### src/rtl/mcs4_rom_bus_seq.sv
// rtl/mcs4_rom_bus_seq.sv - MCS-4 ROM bus master: 8-phase timing, nibble address, cm/cl control
module mcs4_rom_bus_seq #(
  parameter logic [3:0] OPA_WRR = 4'h2,
  parameter logic [3:0] OPA_RDR = 4'hA
) (
  input  logic        clk,
  input  logic        rst,
  input  logic        req_valid,
  output logic        req_ready,
  input  logic [1:0]  req_kind,
  input  logic [11:0] req_addr,
  input  logic [3:0]  req_data,
  output logic        rsp_valid,
  output logic [7:0]  rsp_data,
  input  logic        clr_req,
  output logic        sync,
  output logic        cl_rom,
  output logic        cm_rom,
  output logic [3:0]  dbus_out,
  input  logic [3:0]  dbus_in,
  output logic [2:0]  phase,
  output logic        busy
);

  typedef enum logic [2:0] {
    PH_A1 = 3'd0, PH_A2 = 3'd1, PH_A3 = 3'd2, PH_M1 = 3'd3,
    PH_M2 = 3'd4, PH_X1 = 3'd5, PH_X2 = 3'd6, PH_X3 = 3'd7
  } phase_t;

  typedef enum logic [1:0] {
    K_FETCH = 2'd0, K_SRC = 2'd1, K_WRR = 2'd2, K_RDR = 2'd3
  } kind_t;

  phase_t      r_phase;
  phase_t      w_phase_next;
  logic        r_active;
  logic        r_clr_cyc;
  logic        r_clr_pend;
  kind_t       r_kind;
  logic [11:0] r_addr;
  logic [3:0]  r_data;
  logic [3:0]  r_hi;
  logic [7:0]  r_rsp_data;
  logic        w_accept;

  // Requests are only taken at X3 so the op occupies exactly the next A1..X3 window;
  // a pending clear blocks acceptance so the following cycle can be a clear cycle.
  assign req_ready = (r_phase == PH_X3) && !r_clr_pend && !rst;
  assign w_accept  = req_valid && req_ready;

  assign sync     = (r_phase == PH_X3);
  assign cl_rom   = r_clr_cyc;
  assign busy     = r_active;
  assign phase    = r_phase;
  assign rsp_data = r_rsp_data;

  // Phase state register: reset parks at X3 so the first A1 aligns with the ROMs' count.
  always_ff @(posedge clk or posedge rst) begin
    if (rst) begin
      r_phase <= PH_X3;
    end else begin
      r_phase <= w_phase_next;
    end
  end

  // Next phase: free-running 0..7 wrap.
  always_comb begin
    w_phase_next = PH_A1;
    if (r_phase != PH_X3) begin
      w_phase_next = phase_t'(r_phase + 3'd1);
    end
  end

  // Instruction-cycle ownership: decide at each X3 whether the next cycle is an op, a clear, or idle.
  always_ff @(posedge clk or posedge rst) begin
    if (rst) begin
      r_active   <= 1'b0;
      r_clr_cyc  <= 1'b0;
      r_clr_pend <= 1'b0;
    end else if (r_phase == PH_X3) begin
      r_active   <= w_accept;
      r_clr_cyc  <= r_clr_pend;
      // Entering a clear cycle consumes the pending flag; a clr_req seen now re-arms it.
      r_clr_pend <= clr_req;
    end else begin
      r_clr_pend <= r_clr_pend | clr_req;
    end
  end

  // Request latch: host inputs are don't-care once accepted.
  always_ff @(posedge clk or posedge rst) begin
    if (rst) begin
      r_kind <= K_FETCH;
      r_addr <= 12'h000;
      r_data <= 4'h0;
    end else if (w_accept) begin
      r_kind <= kind_t'(req_kind);
      r_addr <= req_addr;
      r_data <= req_data;
    end
  end

  // Read-data capture: fetch byte arrives high nibble at M1, low at M2; RDR nibble at X2.
  always_ff @(posedge clk or posedge rst) begin
    if (rst) begin
      r_hi       <= 4'h0;
      r_rsp_data <= 8'h00;
    end else if (r_active) begin
      if (r_kind == K_FETCH && r_phase == PH_M1) begin
        r_hi <= dbus_in;
      end
      if (r_kind == K_FETCH && r_phase == PH_M2) begin
        r_rsp_data <= {r_hi, dbus_in};
      end
      if (r_kind == K_RDR && r_phase == PH_X2) begin
        r_rsp_data <= {4'h0, dbus_in};
      end
    end
  end

  // Bus drive and command/response strobes, decoded from registered phase and op.
  always_comb begin
    dbus_out  = 4'h0;
    cm_rom    = 1'b0;
    rsp_valid = 1'b0;
    if (r_active) begin
      case (r_phase)
        PH_A1: dbus_out = r_addr[3:0];
        PH_A2: dbus_out = r_addr[7:4];
        PH_A3: dbus_out = r_addr[11:8];
        PH_M2: begin
          if (r_kind == K_WRR) begin
            dbus_out = OPA_WRR;
            cm_rom   = 1'b1;
          end else if (r_kind == K_RDR) begin
            dbus_out = OPA_RDR;
            cm_rom   = 1'b1;
          end
        end
        PH_X1: rsp_valid = (r_kind == K_FETCH);
        PH_X2: begin
          if (r_kind == K_SRC) begin
            dbus_out = r_data;
            cm_rom   = 1'b1;
          end else if (r_kind == K_WRR) begin
            // Data only: cm_rom stays low so the ROMs keep their chip select.
            dbus_out = r_data;
          end
        end
        PH_X3: rsp_valid = (r_kind == K_RDR);
        default: ;
      endcase
    end
  end

endmodule
### config.mk
export PLATFORM = ihp-sg13g2
export DESIGN_NAME = mcs4_rom_bus_seq
export DESIGN_NICKNAME = d
export VERILOG_FILES = /design/src/rtl/mcs4_rom_bus_seq.sv
export SDC_FILE = /design/constraint.sdc
export NUM_CORES = 1
export LEC_CHECK = 0
export BUFFER_PORTS_ARGS = -buffer_cell sg13g2_buf_4
export CORE_MARGIN = 20
export CORE_UTILIZATION = 45
export CTS_CLUSTER_DIAMETER = 50
export DETAILED_ROUTE_END_ITERATION = 6
export HOLD_SLACK_MARGIN = 0.15
export PLACE_DENSITY = 0.8
export SETUP_SLACK_MARGIN = 0.02
export SLEW_MARGIN = 40
export SYNTH_ARGS = -nofsm -noshare
export SYNTH_HDL_FRONTEND = slang
export SYNTH_SLANG_ARGS = --single-unit
### constraint.sdc
create_clock -name clk -period 1.3 [get_ports clk]
set_input_delay 0.065 -clock clk [delete_from_list [all_inputs] [get_ports clk]]
set_output_delay 0.065 -clock clk [all_outputs]
set_load 0.05 [all_outputs]
Word-level counts from Yosys, hierarchy flattened
Index checks and enable logic that the tools add are counted.

Register bits: 36. Input port bits: 26. Output and inout bits: 21. Logic and storage cells: 52.

Add/subtract/negate cells: 1. Equality and inequality tests: 11. Multiplexer cells: 17. Bitwise gates (word level): 1. Reduce and logical (&&, ||, !) cells: 13.

Operators by type and width (number): 4-bit two-way mux (5); 4-bit case mux with 5 select lines (1); 8-bit two-way mux (2); 3-bit == test, second input constant (4); 3-bit by 2-bit == test with 1-bit output, second input constant (2); 1-bit logical AND (6); 1-bit two-way mux (6); 2-bit == test, second input constant (2); 1-bit case mux with 2 select lines (2); 2-bit AND reduction (2); 3-bit by 1-bit adder with 3-bit output, second input constant (1); 3-bit by 1-bit == test with 1-bit output, second input constant (1); 3-bit logical NOT (1); 3-bit two-way mux (1); 3-bit != test, second input constant (1); 2-bit by 1-bit == test with 1-bit output, second input constant (1); 1-bit logical NOT (2); 2-bit logical NOT (1); 2-bit nonzero test (1); 1-bit OR (1).

Logic depth before layout (Yosys ltp)
Gate-level depths: netlist of run 1.

Depth after elaboration: 5. Gate-level depth with buffers: 6. Mapped depth without buffers: 4.

Worst setup path before layout of run 1
OpenSTA, ideal clock, no wires.

Kind: reg2out. Start point: reg r_active (netlist: busy). End point: out rsp_valid. Arrival time: 1.085 ns. Data required time: 1.235 ns. Slack: 0.150 ns. Stages on the path, launching flop included: 4. Buffers on the path: 0. Cell sequence: dfrbpq_1 > nor2b_1 > a22oi_1 > nor3_1.

Longest elaborated chain between the ends: 1.

RTL lines: from (decl) (RTL line 36) `logic r_active;`; from (signal assigned) (RTL line 81) `r_active <= w_accept;`; 1-bit two-way mux (RTL line 126) `if (r_active) begin`; to (decl) (RTL line 13) `output logic rsp_valid,`.

No other way between the ends.

Worst setup path after layout of run 1
Start point: reg r_kind[1]. End point: out dbus_out[0].

Longest elaborated chain between the ends: 5. Elaborated cells between the ends (all ways): 7. Classes of those cells: eq/ne (2); mux (5).

RTL lines: from (decl) (RTL line 39) `kind_t r_kind;`; from (signal assigned) (RTL line 97) `r_kind <= kind_t'(req_kind);`; 2-bit == test (RTL line 132, 145); 4-bit two-way mux (RTL line 145) `end else if (r_kind == K_WRR) begin`; 4-bit two-way mux (RTL line 142) `if (r_kind == K_SRC) begin`; 4-bit case mux with 5 select lines * (RTL line 127) `case (r_phase)`; 4-bit two-way mux * (RTL line 126); to (decl) (RTL line 19) `output logic [3:0] dbus_out,`.

Mark *: on every way between the ends. The rest lies on a longest branch, timed or not.

==> results of run 1 <==
## cell usage in the layout, fill, tap and decap left out, types with 4 or more instances in the layout
master / Yosys / layout
a22oi_1: 5 / 5
buf_1: 2 / 12
buf_4: 1 / 53
dfrbpq_1: 36 / 32
dfrbpq_2: 0 / 4
dlygate4sd3_1: 0 / 24
inv_1: 6 / 10
mux2_1: 33 / 33
nand2_1: 5 / 5
nand2b_1: 4 / 4
nand3_1: 4 / 4
nor2_1: 5 / 4
nor2b_1: 6 / 6
## worst max path at each step
stage | start | endpoint | cells after the start
after floorplan | busy | rsp_valid | 3
after global placement | phase[0] | dbus_out[1] | 6
after detailed placement | phase[0] | dbus_out[0] | 7
after CTS | phase[0] | dbus_out[1] | 6
after global routing | r_kind[1] | dbus_out[0] | 5
final | r_kind[1] | dbus_out[0] | 5
## through the flow
stage                     setup slack (ns)  hold WS, ns
after floorplan                      0.150        0.162
after global placement               0.233        0.227
after detailed placement             0.206        0.232
after CTS                           0.0452        0.276
after global routing              -0.00849        0.281
final                               0.0984        0.272
## power breakdown
part	switching, uW	total [uW]	internal (uW)
registers	13.2	1530	1510
clock network	257	520	262
logic	51.9	156	104
## flip-flops by register name, indices dropped and copies added (netlist names)
register / count
r_hi: 4
r_kind: 2
rsp_data: 8
cl_rom: 1
busy: 1
r_data: 4
phase: 3
r_clr_pend: 1
r_addr: 12
## tightest hold or removal path: cells and delay by family
kind / cells / cell delay (ns)
buf+inv: 2 / 0.19
simple gates: 1 / 0.07
mux: 1 / 0.14
## final cells by class
class | count | area (um2)
inverters | 7 | 39.9
clock inverters | 4 | 21.8
repair buffers | 86 | 1220
fillers | 249 | 1850
multi-input cells | 87 | 1140
flip-flops and latches | 36 | 1770
clock buffers | 9 | 131
## metal layers
layer | vias to the layer above | global-route usage (%) | part of all wire (%)
Metal4 | 0 | 0 | 1.5
Metal5 | - | 0 | 0
Metal3 | 19 | 8.84 | 42
Metal1 | 689 | - | -
Metal2 | 569 | 17.0 | 57
## cells by family after synthesis
logic type                share of synthesized area, %
and+or+nand+nor                                   11.9
DFF                                               58.6
buffers and inverters                             3.86
xor gates and xnor gates                          1.45
AOI/OAI and AO/OA                                 4.33
muxes                                             19.9
## timing repair
action | in CTS | in global routing
endpoints found under the setup margin | 4 | 5
hold buffers | 24 | 0
pin swaps | 0 | 2
setup buffers | 2 | 1
hold endpoints to repair | 29 | 0
resized for setup | 3 | 11
==> out/qor.yml, run 1 <==
io_pins: 47
post_drt_wl_per_cell_um: 26.7
fanout_violations: 0
power_leakage_uw: 0.161
reg2reg_depth: 4
wl_mm: 6.11
portBuffers: 46
core_area_um2: 6170
r2r-start: "phase[1]"
finClkSkew_ns: 0.00425
clock_path_buffers: 2
wl_metal3_mm: 2.54
utilization_pct: 70.0
fin_crit_ns: 1.20
dr_wl_metal4_um: 89
tightest_slew_ns: 0.293
grt_start_max_net_pins: 9
wl_metal2_mm: 3.48
cp-end-kind: "primary output"
fp.dieW_um: 122
ys_seq_area_share_pct: 58.6
syn_to_final_growth_pct: 43.5
yosys.area.top_type: "dfrbpq_1"
cts_tree: "built"
avgSynthCellArea_um2: 22.3
hold_path.class: "input pin to flop"
fmax_mhz: 832
num_vias: 1277
drive_gt1_share_pct: 30.6
final_cells: 229
yosys-top-cells-count: "dfrbpq_1 (36), mux2_1 (33), inv_1 (6), nor2b_1 (6)"
ys.flop_type: "dfrbpq_1"
irDropWorstVdd_uv: 4070
grt_pass1_wl_mm: 9.55
hold_viol: 0
ys_types: 25
synth_nets: 161
critPathTopFamily: "simple AND/OR/NAND/NOR gates"
fin_tns_setup_ns: 0
dr.pass1.iters: 4
netlist_instances: 135
holdPathStages: 4
post-dp-hpwl_mm: 4.54
r2r_slack_ns: 0.24
tap-cell-count: 0
arrival_ns: 1.14
start_util_pct: 48.8
die_area_um2: 14800
track_usage_pct: 6.21
grt_remaining_overflow: 0
relSlewSlack_pct: 88.3
grt_antenna_before_repair: 0
root_buffer: "buf_4"
worst-setup-path-type: "flop to primary output"
yosysMostFrequentCell: "dfrbpq_1"
crit_slowest_cell: "dfrbpq_2"
final_area_um2: 4320
drtIter0Drc: 85
cts.htree.levels: 3
netlist_area_um2: 3010
power_uw: 2200
viasPerCell: 5.58
nNetsFinal: 253
drc: 0
final_antenna_net_count: 0
critPathMaxFanout: 8
worstPathCellList: "xnor2_1 > nor3_2 > a22oi_1 > nor2_1 > buf_8"
setup_violations: 0
grt_pass1_vias: 1392
place.gp.congestion: 0.543
status: "completed"
fp-row-count: 20
clk_pin_slew_worst_paths_ns: 0.04
cp_data_required_time_ns: 1.24
p_per_area_nw_per_um2: 510
synthTopCellsByArea: "dfrbpq_1 (59%), mux2_1 (20%), nor2b_1 (1.8%)"
place_area_um2: 3700
slowest_delay_ns: 0.23
clk_latency_ns: 0.23
slew_violations: 0
hold_start: "req_valid"
r2r_end: "r_addr[0]"
cts_sinks: 36
die_h_um: 122
crit_path_start_kind: "flop"
yosysWarnings: 1
cap_violations: 0
hold_end: "r_addr[8]"
cts_inserted_buffers: 9
synth.ff_latch_count: 36
dp_cells: 189
fin_crit_sh_pct: 92.4
diodes: 0
synth_top_area_share_pct: 58.6
critPathBufInv: 1
No activity file was read; power rests on OpenSTA's default activity.
==> run 2, diff against run 1 <==
--- a/config.mk
+++ b/config.mk
@@ -11,6 +11,7 @@
 export CTS_CLUSTER_DIAMETER = 50
 export DETAILED_ROUTE_END_ITERATION = 6
 export HOLD_SLACK_MARGIN = 0.15
+export MAX_ROUTING_LAYER = Metal4
 export PLACE_DENSITY = 0.8
 export SETUP_SLACK_MARGIN = 0.02
 export SLEW_MARGIN = 40
==> out/qor.yml, run 2 (synthesis gave the netlist of run 1 again) <==
grt_remaining_overflow: 0  # unchanged
dr.pass1.iters: 4  # unchanged
r2r_end: "r_addr[0]"
viasPerCell: 5.52  # -0.94%
regMostFlops: "r_addr"
final_common_cell: "buf_4"
fin_crit_sh_pct: 91.4  # -1.0 points
post_drt_wl_per_cell_um: 26.7  # about the same
hold_viol: 0  # unchanged
hold_end: "r_addr[8]"
post-dp-hpwl_mm: 4.54  # unchanged
cts_tree: "built"
cp-end-kind: "primary output"
io_pins: 47  # unchanged
status: "completed"
worst-setup-path-type: "flop to primary output"
critPathMaxFanout: 8  # unchanged
grt_most_used_layer: "Metal2"
die_h_um: 122  # unchanged
holdPathStages: 4  # unchanged
p_per_area_nw_per_um2: 510  # -0.14%
syn_to_final_growth_pct: 43.5  # unchanged
utilization_pct: 70.0  # unchanged
nNetsFinal: 253  # unchanged
crit_path_start_kind: "flop"
tap-cell-count: 0  # unchanged
power_leakage_uw: 0.161  # unchanged
wl_mm: 6.11  # about the same
cap_violations: 0  # unchanged
fin_tns_setup_ns: 0  # unchanged
r2r-start: "phase[1]"
diodes: 0  # unchanged
fmax_mhz: 841  # +1.1%
hold_start: "req_valid"
final_cells: 229  # unchanged
setup_violations: 0  # unchanged
grt_util_metal2_pct: 16.9  # -0.098 points
clock_path_buffers: 2  # unchanged
place.gp.congestion: 0.678  # +25%
power.share.combinational_pct: 7.1  # about the same
r2r_slack_ns: 0.24  # about the same
core_area_um2: 6170  # unchanged
reg2reg_depth: 4  # unchanged
largest_reg_flops: 12  # unchanged
relSlewSlack_pct: 88.1  # -0.20 points
drtIter0Drc: 95  # +12%
switching_power_uw: 319  # -1.0%
swShare_pct: 14.5  # -0.13 points
hold_path.class: "input pin to flop"
clk_pin_slew_worst_paths_ns: 0.04  # about the same
arrival_ns: 1.12  # -0.02 ns
power_uw: 2200  # -0.14%
finClkSkew_ns: 0.00467  # +0.000417 ns
fin_crit_ns: 1.19  # -0.0130 ns
cts.htree.levels: 3  # unchanged
fanout_violations: 0  # unchanged
root_buffer: "buf_4"
drive_gt1_share_pct: 30.6  # unchanged
clk_latency_ns: 0.22  # about the same
fin_ws_ns: 0.111  # +0.0130 ns
clockPowerShare_pct: 23.5  # about the same
seq_power_share_pct: 69.4  # about the same
irDropWorstVdd_uv: 4040  # -0.71%
grt_pass1_vias: 1404  # +0.86%
die_area_um2: 14800  # unchanged
grt_pass1_wl_mm: 9.60  # +0.52%
num_vias: 1265  # -0.94%
cts_inserted_buffers: 9  # unchanged
drc: 0  # unchanged
dp_cells: 189  # unchanged
start_util_pct: 48.8  # unchanged
grt_start_max_net_pins: 9  # unchanged
track_usage_pct: 8.64  # +2.4 points
cts_sinks: 36  # unchanged
use_metal4_pct: 0  # unchanged
slew_violations: 0  # unchanged
crit_start: "r_kind[1]"
portBuffers: 46  # unchanged
intPower_uw: 1880  # about the same
fp.dieW_um: 122  # unchanged
post-place-ws_ns: 0.206  # unchanged
grt_antenna_before_repair: 0  # unchanged
globalRoutemetal3Util_pct: 8.94  # +0.099 points
mostFrequentLayoutCells: "buf_4 (53), mux2_1 (33), dfrbpq_1 (32)"
tightest_slew_ns: 0.298  # +0.00505 ns
cp_data_required_time_ns: 1.24  # about the same
final_antenna_net_count: 0  # unchanged
fp-row-count: 20  # unchanged
==> run 2: cell counts in the layout (fill, tap and decap cells not counted) <==
No cell type changed its count.
==> run 2: layout make-up <==
type,count,area [um2]
timing repair buffer,86,1220
multi-input combinational,87,1140
clock buffer,9,131
fill,249,1850
inverter,7,39.9
clock inverter,4,21.8
sequential,36,1770
==> run 2: worst max-delay path, stage by stage (launching register included) <==
cell and delay [ns]:
dfrbpq_2 0.23, xnor2_1 0.13, nor3_2 0.16, a22oi_1 0.11, nor2_1 0.14, buf_8 0.13
==> run 2: worst max-delay path by stage <==
stage | end | slack (ns) | depth (start not counted)
floorplan | rsp_valid | 0.15 | 3
global placement | dbus_out[1] | 0.23 | 6
detailed placement | dbus_out[0] | 0.21 | 7
CTS | dbus_out[1] | 0.05 | 6
global route | dbus_out[0] | -0.01 | 5
finish | dbus_out[0] | 0.11 | 5
==> run 2: stage by stage <==
stage | area [um2] | hold WS (ns)
global route | 4320 | 0.279
CTS | 4260 | 0.276
detailed placement | 3700 | 0.232
finish | 4320 | 0.274
global placement | 3700 | 0.227
floorplan | 3010 | 0.162
==> run 2: what timing repair did <==
action,CTS,global route
setup buffers,2,1
pin swaps,0,2
gates resized for setup,3,11
hold endpoints to repair,29,0
setup endpoints to repair,4,5
hold buffers,24,0
==> run 2: metal layers <==
metal,routed length (um),vias up
Metal3,2560,19
Metal4,140,0
Metal1,-,685
Metal2,3400,561
Metal5,0,-
==> run 2: power by group through the flow <==
stage,clock network [uW],registers (uW),logic (uW)
floorplan,0,1550,36.4
finish,516,1530,156
CTS,533,1530,156
global route,587,1530,167
detailed placement,0,1540,110
global placement,0,1540,107
==> run 3, diff against run 2 <==
--- a/config.mk
+++ b/config.mk
@@ -6,13 +6,15 @@
 export NUM_CORES = 1
 export LEC_CHECK = 0
 export BUFFER_PORTS_ARGS = -buffer_cell sg13g2_buf_4
+export CORE_ASPECT_RATIO = 1.2
 export CORE_MARGIN = 20
-export CORE_UTILIZATION = 45
+export CORE_UTILIZATION = 49
 export CTS_CLUSTER_DIAMETER = 50
 export DETAILED_ROUTE_END_ITERATION = 6
 export HOLD_SLACK_MARGIN = 0.15
 export MAX_ROUTING_LAYER = Metal4
-export PLACE_DENSITY = 0.8
+export PLACE_DENSITY = 0.85
+export REMOVE_ABC_BUFFERS = 1
 export SETUP_SLACK_MARGIN = 0.02
 export SLEW_MARGIN = 40
 export SYNTH_ARGS = -nofsm -noshare
==> out/qor.yml, run 3 (synthesis gave the netlist of run 1 again) <==
worst-setup-path-type: "flop to primary output"
die_h_um: 126  # +3.3%
viasPerCell: 5.45  # -1.4%
power_uw: 2190  # -0.33%
dr.pass1.iters: 4  # unchanged
cp_data_required_time_ns: 1.24  # about the same
slew_violations: 0  # unchanged
drc: 0  # unchanged
io_pins: 47  # unchanged
regArea_um2: 1770  # -0.31%
critPathMaxFanout: 5  # -3
track_usage_pct: 8.52  # -0.12 points
cts_inserted_buffers: 9  # unchanged
tap-cell-count: 0  # unchanged
nFillCells: 228  # -8.4%
hold_start: "req_valid"
cts.htree.levels: 3  # unchanged
r2r_slack_ns: 0.23  # about the same
arrival_ns: 1.14  # +0.02 ns
clk_latency_ns: 0.22  # about the same
hold_path.class: "input pin to flop"
relSlewSlack_pct: 87.2  # -0.86 points
fp-row-count: 22  # +10%
dp_cells: 190  # +0.53%
cp-end-kind: "primary output"
core_area_um2: 5910  # -4.2%
crit_path_start_kind: "flop"
finClkSkew_ns: 0.00333  # -0.00134 ns
utilization_pct: 72.6  # +2.6 points
regMostFlops: "r_addr"
status: "completed"
r2r-start: "phase[1]"
grt_remaining_overflow: 0  # unchanged
p_per_area_nw_per_um2: 511  # +0.34%
cap_violations: 0  # unchanged
final_cells: 229  # unchanged
largest_reg_flops: 12  # unchanged
hold_viol: 0  # unchanged
irDropWorstVdd_uv: 3120  # -23%
clock_path_buffers: 2  # unchanged
multi_input_area_um2: 1130  # -0.80%
wl_mm: 5.78  # -5.3%
drtIter0Drc: 75  # -21%
final_antenna_net_count: 0  # unchanged
num_vias: 1247  # -1.4%
grt_pass1_wl_mm: 9.17  # -4.6%
post-place-ws_ns: 0.235  # +0.0289 ns
tightest_slew_ns: 0.320  # +0.0215 ns
fp.dieW_um: 112  # -8.4%
drive_gt1_share_pct: 27.9  # -2.6 points
grt_pass1_vias: 1361  # -3.1%
holdPathStages: 4  # unchanged
die_area_um2: 14000  # -5.3%
power_leakage_uw: 0.145  # -10%
clk_pin_slew_worst_paths_ns: 0.04  # about the same
syn_to_final_growth_pct: 42.5
final_common_cell: "buf_4"
cts_tree: "built"
place.gp.congestion: 0.672  # -0.81%
grt_setup_unrepaired: "true"
fin_ws_ns: 0.0902  # -0.0212 ns
cts_sinks: 36  # unchanged
root_buffer: "buf_4"
fin_crit_sh_pct: 93.1  # +1.6 points
grt_start_max_net_pins: 9  # unchanged
reg2reg_depth: 4  # unchanged
crit_start: "phase[0]"
fmax_mhz: 827  # -1.8%
setup_violations: 0  # unchanged
fin_crit_ns: 1.21  # +0.0212 ns
start_util_pct: 51.0  # +2.2 points
grt_antenna_before_repair: 0  # unchanged
mostFrequentLayoutCells: "buf_4 (56), dfrbpq_1 (35), mux2_1 (33)"
post_drt_wl_per_cell_um: 25.2  # -5.3%
diodes: 0  # unchanged
post-dp-hpwl_mm: 4.58  # +0.81%
nNetsFinal: 253  # unchanged
portBuffers: 46  # unchanged
fanout_violations: 0  # unchanged
==> run 3: timing repair <==
action	4_1_cts	5_1_grt
gates resized for setup	1	5
pin swaps	0	1
setup buffers	0	2
hold buffers	24	0
hold endpoints to repair	29	0
endpoints found under the setup margin	2	4
==> run 3: worst paths after layout <==
check | endpoint
worst max-delay path | dbus_out[2]
worst min-delay path | r_data[2]
worst max register to register | r_addr[4]
worst min register to register | r_data[1]
max in group asynchronous | r_hi[0]
min in group asynchronous | r_hi[1]
==> run 3: through the flow <==
stage | cell area (um2) | hold WS, ns | setup TNS, ns
after floorplan | 2930 | 0.162 | -6.22
after global placement | 3700 | 0.228 | 0
after detailed placement | 3700 | 0.229 | 0
after CTS | 4250 | 0.241 | 0
after global routing | 4290 | 0.254 | 0
final | 4290 | 0.245 | 0
==> run 3: power breakdown <==
group          switching, uW  internal (uW)
registers               12.9           1510
logic                   51.0            104
clock network            251            262
==> run 3: worst max-delay path, cell delays in order (launching register included) <==
cell      delay (ns)
dfrbpq_1        0.23
nand2b_1        0.16
nor3_2          0.14
buf_1           0.11
a22oi_1         0.06
nor2_1          0.07
buf_4           0.14
==> run 3: layout make-up <==
class,count,area share [%]
sequential,36,41.2
timing repair buffer,86,28.0
inverter,7,0.931
multi-input combinational,87,26.4
clock buffer,9,3.05
clock inverter,4,0.508
==> run 3: metal layers <==
layer	routed length, um	up-vias	share of wire [%]	GRT usage [%]
Metal2	3270	542	57	16.6
Metal4	78	0	1.3	0
Metal1	-	686	-	-
Metal5	0	-	0	-
Metal3	2430	19	42	8.85
